<file path="src/rtl/inst_fetch_queue_pkg.sv">
// ============================================================================
// Module  : inst_fetch_queue_pkg
// Purpose : Shared instruction-side constants for the fetch queue.
// Rev     : 1.0  initial release
// ============================================================================
`default_nettype none

package inst_fetch_queue_pkg;

   localparam int          FETCHQ_DEPTH_DEFAULT = 4;
   localparam logic [31:0] INST_NOP             = 32'h0000_0013;

endpackage

`default_nettype wire

</file>
<file path="src/rtl/inst_fetch_queue_ram.sv">
// ============================================================================
// Module  : inst_fetch_queue_ram
// Purpose : Entry storage, one synchronous write port and one asynchronous read port.
// Rev     : 1.0  initial release
// ============================================================================
`default_nettype none

module inst_fetch_queue_ram
   import inst_fetch_queue_pkg::*;
#(
   parameter int DEPTH = FETCHQ_DEPTH_DEFAULT,
   parameter int WIDTH = 64
) (
   input  logic                     clk,
   input  logic                     i_we,
   input  logic [$clog2(DEPTH)-1:0] i_waddr,
   input  logic [WIDTH-1:0]         i_wdata,
   input  logic [$clog2(DEPTH)-1:0] i_raddr,
   output logic [WIDTH-1:0]         o_rdata
);

   // The array has no reset; occupancy tracking in the parent masks stale data.
   logic [WIDTH-1:0] r_mem [DEPTH];

   always_ff @(posedge clk) begin
      if (i_we) begin
         r_mem[i_waddr] <= i_wdata;
      end
   end

   assign o_rdata = r_mem[i_raddr];

endmodule

`default_nettype wire

</file>
<file path="src/rtl/inst_fetch_queue.sv">
// ============================================================================
// Module  : inst_fetch_queue
// Purpose : Circular fetch-to-decode queue with flush; optional empty-queue
//           bypass enabled by defining FETCH_QUEUE_BYPASS_EN.
// Rev     : 1.0  initial release
// ============================================================================
`default_nettype none

module inst_fetch_queue
   import inst_fetch_queue_pkg::*;
#(
   parameter int DEPTH = FETCHQ_DEPTH_DEFAULT,
   parameter int XLEN  = 32
) (
   input  logic                       clk,
   input  logic                       rst,
   input  logic                       flush,
   input  logic                       in_valid,
   input  logic [XLEN-1:0]            in_pc,
   input  logic [XLEN-1:0]            in_inst,
   output logic                       in_ready,
   output logic                       out_valid,
   output logic [XLEN-1:0]            out_pc,
   output logic [XLEN-1:0]            out_inst,
   input  logic                       out_ready,
   output logic [$clog2(DEPTH+1)-1:0] count
);

   localparam int c_AW = $clog2(DEPTH);
   localparam int c_PW = c_AW + 1;
   localparam int c_CW = $clog2(DEPTH+1);

   logic [c_PW-1:0]   r_wr_ptr;
   logic [c_PW-1:0]   r_rd_ptr;
   logic              r_ready_en;
   logic [c_PW-1:0]   w_occ;
   logic              w_full;
   logic              w_empty;
   logic              w_head_valid;
   logic              w_bypass;
   logic              w_push;
   logic              w_pop;
   logic [2*XLEN-1:0] w_rdata;

   assign w_occ   = r_wr_ptr - r_rd_ptr;
   assign w_full  = (r_wr_ptr[c_AW] != r_rd_ptr[c_AW]) &&
                    (r_wr_ptr[c_AW-1:0] == r_rd_ptr[c_AW-1:0]);
   assign w_empty = (r_wr_ptr == r_rd_ptr);
   assign count   = c_CW'(w_occ);

   // r_ready_en keeps in_ready low until the first edge after reset release.
   assign in_ready     = r_ready_en && !w_full && !flush;
   assign w_head_valid = !w_empty && !flush;

`ifdef FETCH_QUEUE_BYPASS_EN
   assign w_bypass = r_ready_en && w_empty && in_valid && !flush;
`else
   assign w_bypass = 1'b0;
`endif

   assign out_valid = w_head_valid || w_bypass;
   assign w_pop     = w_head_valid && out_ready;
   // A bypassed entry taken by ID in the same cycle is never stored.
   assign w_push    = in_valid && in_ready && !(w_bypass && out_ready);

   always_comb begin
      out_pc   = '0;
      out_inst = '0;
      if (w_head_valid) begin
         {out_pc, out_inst} = w_rdata;
      end
`ifdef FETCH_QUEUE_BYPASS_EN
      else if (w_bypass) begin
         out_pc   = in_pc;
         out_inst = in_inst;
      end
`endif
   end

   always_ff @(posedge clk or negedge rst) begin
      if (!rst) begin
         r_wr_ptr   <= '0;
         r_rd_ptr   <= '0;
         r_ready_en <= 1'b0;
      end else begin
         r_ready_en <= 1'b1;
         if (flush) begin
            r_wr_ptr <= '0;
            r_rd_ptr <= '0;
         end else begin
            if (w_push) begin
               r_wr_ptr <= r_wr_ptr + 1'b1;
            end
            if (w_pop) begin
               r_rd_ptr <= r_rd_ptr + 1'b1;
            end
         end
      end
   end

   inst_fetch_queue_ram #(
      .DEPTH (DEPTH),
      .WIDTH (2*XLEN)
   ) u_ram (
      .clk     (clk),
      .i_we    (w_push),
      .i_waddr (r_wr_ptr[c_AW-1:0]),
      .i_wdata ({in_pc, in_inst}),
      .i_raddr (r_rd_ptr[c_AW-1:0]),
      .o_rdata (w_rdata)
   );

endmodule

`default_nettype wire

</file>
<file path="config.mk">
export PLATFORM = asap7
export DESIGN_NAME = inst_fetch_queue
export DESIGN_NICKNAME = d
export VERILOG_FILES = /design/src/rtl/inst_fetch_queue_pkg.sv /design/src/rtl/inst_fetch_queue_ram.sv /design/src/rtl/inst_fetch_queue.sv
export SDC_FILE = /design/constraint.sdc
export NUM_CORES = 1
export LEC_CHECK = 0
export BUFFER_PORTS_ARGS = -buffer_cell BUFx2_ASAP7_75t_R
export CORE_MARGIN = 3
export CORE_UTILIZATION = 56
export CORNER = BC
export DETAILED_ROUTE_END_ITERATION = 7
export GPL_ROUTABILITY_DRIVEN = 0
export PLACE_DENSITY = 0.78
export SLEW_MARGIN = 10
export SYNTH_ARGS = -nofsm -noshare
export SYNTH_HDL_FRONTEND = slang
export SYNTH_HIERARCHICAL = 1
export SYNTH_MINIMUM_KEEP_SIZE = 0
export SYNTH_SLANG_ARGS = --single-unit
</file>
<file path="constraint.sdc">
# times in ps, capacitances in fF
create_clock -name clk -period 355 [get_ports clk]
set_clock_uncertainty 15 [all_clocks]
set_input_delay 71 -clock clk [delete_from_list [all_inputs] [get_ports clk]]
set_output_delay 71 -clock clk [all_outputs]
set_load 1 [all_outputs]
</file>
=== Yosys cells after proc, flatten, opt, wreduce, memory -nomap -nowiden ===
Memories as Yosys holds them, arrays and structs flattened.
Index checks and enable logic that the tools add are counted.

* RAM bits: 256
* Logic and storage cells: 29
* Input bits: 69
* Memories: 1
* Register bits after elaboration: 7
* Output and inout bits: 69

{| class="wikitable"
|+ Memories
! memory !! depth !! width !! read ports !! clocked after Yosys merged registers in !! wr ports !! RTL line !! RTL
|-
| u_ram.r_mem || 4 || 64 || 1 || 0 || 1 || inst_fetch_queue_ram.sv:23 || <nowiki>logic [WIDTH-1:0] r_mem [DEPTH];</nowiki>
|}

* Reductions and logical operators: 11
* Multiplexer cells: 8
* $add $sub $neg: 3
* Equal/unequal tests: 3

{| class="wikitable"
|+ Operators by type and width
! cell !! count
|-
| 32-bit two-way mux || 2
|-
| 3-bit two-way mux || 4
|-
| 3-bit by 1-bit adder with 3-bit output, second input constant || 2
|-
| 1-bit logical AND || 6
|-
| 2-bit nonzero test || 2
|-
| 3-bit equality test || 1
|-
| 1-bit logical NOT || 3
|-
| 3-bit subtractor || 1
|-
| 2-bit equality test || 1
|-
| 1-bit two-way mux || 2
|-
| 1-bit inequality test || 1
|}

=== Depth between registers and ports, before layout ===
* Depth after elaboration: 8
* Mapped depth: 8
* Depth with buffers taken out: 6

=== Cells and area by module ===
Netlist, hierarchy kept.

{| class="wikitable"
|+ By module, submodules not included
! module !! times used !! area each (um^2) !! sequential area each (um^2) !! cells each
|-
| inst_fetch_queue_ram || 1 || 178.474 || 74.650 || 1,422
|-
| inst_fetch_queue || 1 || 17.190 || 2.654 || 121
|}

=== Worst setup path after synthesis ===
OpenSTA, ideal clock, no wires.

* Path kind: reg2reg
* Start point: register r_rd_ptr[1]
* End point: memory u_ram.r_mem[1][10]
* Clock period less this slack: 267.9 ps
* Setup slack: 87.1 ps
* Arrival time: 237.8 ps
* Cell stages (with the launch flop): 8
* Cell sequence: DFFASRHQNx1 -> XOR2x2 -> OR3x1 -> AND3x1 -> BUFx2 -> BUFx2 -> AND4x1 -> AO21x1

* Cells in the longest elaborated chain, start to end: 8

{| class="wikitable"
|+ RTL lines
! item !! RTL line !! RTL
|-
| start: declaration || inst_fetch_queue.sv:34 || <nowiki>logic [c_PW-1:0] r_rd_ptr;</nowiki>
|-
| start signal: assignment || inst_fetch_queue.sv:95 || <nowiki>r_rd_ptr <= r_rd_ptr + 1'b1;</nowiki>
|-
| 2-bit equality test || inst_fetch_queue.sv:47 || <nowiki>(r_wr_ptr[c_AW-1:0] == r_rd_ptr[c_AW-1:0]);</nowiki>
|-
| 1-bit logical AND || inst_fetch_queue.sv:46 || <nowiki>assign w_full = (r_wr_ptr[c_AW] != r_rd_ptr[c_AW]) &&</nowiki>
|-
| 1-bit logical NOT || inst_fetch_queue.sv:52 || <nowiki>assign in_ready = r_ready_en && !w_full && !flush;</nowiki>
|-
| 1-bit logical AND (2 in a row) || inst_fetch_queue.sv:52 ||
|-
| 1-bit logical AND || inst_fetch_queue.sv:64 || <nowiki>assign w_push = in_valid && in_ready && !(w_bypass && out_ready);</nowiki>
|-
| net w_push || inst_fetch_queue.sv:41 || <nowiki>logic w_push;</nowiki>
|-
| 1-bit two-way mux || inst_fetch_queue_ram.sv:26 || <nowiki>if (i_we) begin</nowiki>
|-
| 1-bit two-way mux (implied by the code) || inst_fetch_queue_ram.sv:27 || <nowiki>r_mem[i_waddr] <= i_wdata;</nowiki>
|-
| end: declaration || inst_fetch_queue_ram.sv:23 ||
|}

The timed path passes the listed nets, and every way through them passes these cells.

=== Worst setup path in the final report ===
* Start point: register r_rd_ptr[1]
* End point: output out_pc[14]

* Elaborated cells on any way between the ends: 5
* Classes of those cells: eq/ne: 1; mux: 1; reduce/logical: 2; memory: 1

{| class="wikitable"
|+ RTL lines
! item !! RTL line !! RTL
|-
| memory 4 x 64 bit || -- ||
|-
| net w_rdata[46] || inst_fetch_queue.sv:43 || <nowiki>logic [2*XLEN-1:0] w_rdata;</nowiki>
|-
| 32-bit two-way mux || inst_fetch_queue.sv:69 || <nowiki>if (w_head_valid) begin</nowiki>
|-
| end: declaration || inst_fetch_queue.sv:23 || <nowiki>output logic [XLEN-1:0] out_pc,</nowiki>
|}

The timed path passes the listed nets, and every way through them passes these cells.

==> run summary <==
H-tree levels: 1
CTS Sinks: 263
clock latency on the worst-skew pair: 76 ps
routed wire length: 4640 um
Least-Margin Pin Slew: 226 ps
Async S/R FF share, synth: 2.66%
Cell Pwr Density: 16000 nW/um^2
vias in the first global route: 12900
minimum clock period after layout: 361 ps
HPWL Detailed: 2670 um
Mapped Cells: 1543
Die ar.: 610 sq um
max-slew violations: 0
worst hold path type: in2reg
R2R depth: 8
Tot Pwr: 0.00349 W
width of the die: 24.7 um
status: finished with violations
IO buf count: 137
min-delay src: in_inst[4]
clk slew on worst S/H paths: 13 ps
cell area after synthesis: 196 sq um
Most used DFF post-synth: DFFHQNx1
post-synth top area cell: DFFHQNx1
DR iter-0 viols: 303
# diodes: 0
Period Utilization, post-route: 102%
clk buf depth: 3
IO Pins: 138
M4 usage: 2.37%
R2R Setup Slk: 43 ps
Pre-antenna DRT Iters: 4
WHS: 8.83 ps
syn avg cell area: 0.127 sq um
Fill cells: 1788
Ys Warns: 33
synth unique cells: 31
Synth area leaders: DFFHQNx1 38%, OA21x2 10%, NAND2x1 5.9%
commonest non-fill, non-tap cell in the layout: DFFHQNx1
register area share after synthesis: 39.5%
fin nets: 1790
Routed Antenna Nets: 0
WP data arrival: 275 ps
pre-CTS WS: 32.1 ps
Max Fclk: 2770 MHz
commonest cells after routing, fill and taps aside: 256 x DFFHQNx1, 204 x BUFx2, 197 x INVx1, 192 x OA21x2, 128 x NAND2x1
Reg-to-Reg Start: r_rd_ptr[0]
drt wl/cell: 2.47 um
CTS tree: done
Max FO, Critical Path: 19
Worst Setup Slack, final: -5.74 ps
layout cell share with drive strength beyond 1: 43.5%
leak pwr: 150 nW
Hold Crit Depth: 3
drt drc: 0
slew margin rel.: 29.5%
Total Routing Usage GR: 8.55%
Worst EP required: 269 ps
Hold Crit Endpoint: u_ram/r_mem[3][4]
Setup TNS: -20.4 ps
post-synth top area share: 38.2%
Final Setup Violations: 7
vias per cell: 7.65
synth-to-layout area growth: 11.5%
M3 Usage GRT: 17.0%
register bit count reported by yosys: 263
vias: 14300
FF-to-FF End: u_ram/r_mem[3][27]
CTS Root Cell: BUFx4
first-pass GRT wire length: 6900 um
violated checks: setup timing
critical path class: reg2out
GR peak layer: M2
Final Hold Fails: 0
largest net degree at the start of global routing: 84
Worst VDD drop: 3.89 mV
total CTS buffers: 30
number of core rows: 68
core area: 342 sq um
Startpoint Class: flip-flop
Starting Density: 57.2%
RSZ-0062 raised after global routing: true
CP endpoint kind: primary output
Max Cap Violations: 0
Die Y: 24.7 um
GR Overflow Total: 0
M2 usage: 19.7%
## synthesized netlist by cell type, drive strengths merged (3+ instances only)
| cell type | n |
|---|---|
| AO21 | 194 |
| OA21 | 192 |
| AND4 | 64 |
| AND2 | 65 |
| OAI21 | 4 |
| AND3 | 8 |
| OR3 | 69 |
| OA211 | 67 |
| DFFASRHQN | 7 |
| NAND2 | 132 |
| DFFHQN | 256 |
| BUF | 140 |
| NOR2 | 66 |
| INV | 205 |
| XOR2 | 3 |
| OR4 | 65 |
## layer usage
metal  part of all wire [%]  wire length (um)  up-vias
M1                        -                 -     5504
M2                       38              1770     7707
M3                       47              2160      970
M4                       11               511      157
M5                      4.2               194        0
M6                        0                 0        0
M7                        0                 0        -
## power by group
| part | switching, W | internal [W] | total, W |
|---|---|---|---|
| clock | 0.000400 | 0.000541 | 0.000941 |
| sequential | 0.0000948 | 0.00147 | 0.00157 |
| combinational | 0.000424 | 0.000560 | 0.000985 |
## worst max-delay path by stage
stage               slack (ps)        start                  to
floorplan                   87  r_rd_ptr[1]  u_ram/r_mem[1][10]
finish                      -6  r_rd_ptr[1]          out_pc[14]
CTS                         -2  r_rd_ptr[1]          out_pc[30]
global placement            36  r_rd_ptr[1]          out_pc[14]
global route               -15  r_rd_ptr[1]          out_pc[14]
detailed placement          32  r_rd_ptr[1]          out_pc[13]
## state kept, by name (all words and copies together) (netlist names)
signal and flops:
r_rd_ptr 3, r_ready_en 1, u_ram/r_mem 256, r_wr_ptr 3
## metrics by stage
| step | util [%] | instance area [sq um] | cells |
|---|---|---|---|
| 2_1_floorplan | - | 196 | 1550 |
| 3_3_place_gp | 58.2 | 199 | 1721 |
| 3_5_place_dp | 58.2 | 199 | 1721 |
| 4_1_cts | 62.9 | 215 | 1859 |
| 5_1_grt | 63.8 | 218 | 1875 |
| 6_report | 63.8 | 218 | 1875 |
## cell type report
type | count | area [sq um] | share of cell area [%]
Clock buffer | 51 | 7.68 | 3.52
Inverter | 205 | 9.23 | 4.23
Multi-Input combinational cell | 934 | 93.8 | 43.0
Sequential cell | 263 | 77.3 | 35.4
Tap cell | 136 | 3.97 | 1.82
Tie cell | 8 | 0.350 | 0.160
Timing Repair Buffer | 275 | 25.6 | 11.7
Timing Repair inverter | 3 | 0.277 | 0.127
## cell families (layout without fill, tap and decap cells)
group / Yosys count / in the layout / share of synthesized area (%)
AO/OA/AOI/OAI: 457 / 457 / 23.5
adder cells (fa/ha/maj): 1 / 1 / 0.104
AND/OR/NAND/NOR: 471 / 471 / 23.8
other: 1 / 8 / 0.0224
XOR/XNOR: 5 / 5 / 0.410
flip-flops: 263 / 263 / 39.5
buffers and inverters: 345 / 534 / 12.7
## worst max-delay path, cell delays in order, from the launching register on
cell	delay (ps)
DFFASRHQNx1	48
BUFx6f	23
INVx6	14
BUFx12f	17
NAND2x1	8
OA211x2	26
AO21x2	19
AND2x4	14
BUFx2	13
## timing repair
item / in CTS / in global routing
pin swaps: 4 / 10
endpoints found under the hold margin: 71 / 0
hold buffers: 67 / 0
endpoints found under the setup margin: 65 / 64
gates cloned: 10 / 5
setup buffers: 10 / 12
resized for setup: 31 / 42
(Power assumes the default switching activity.)
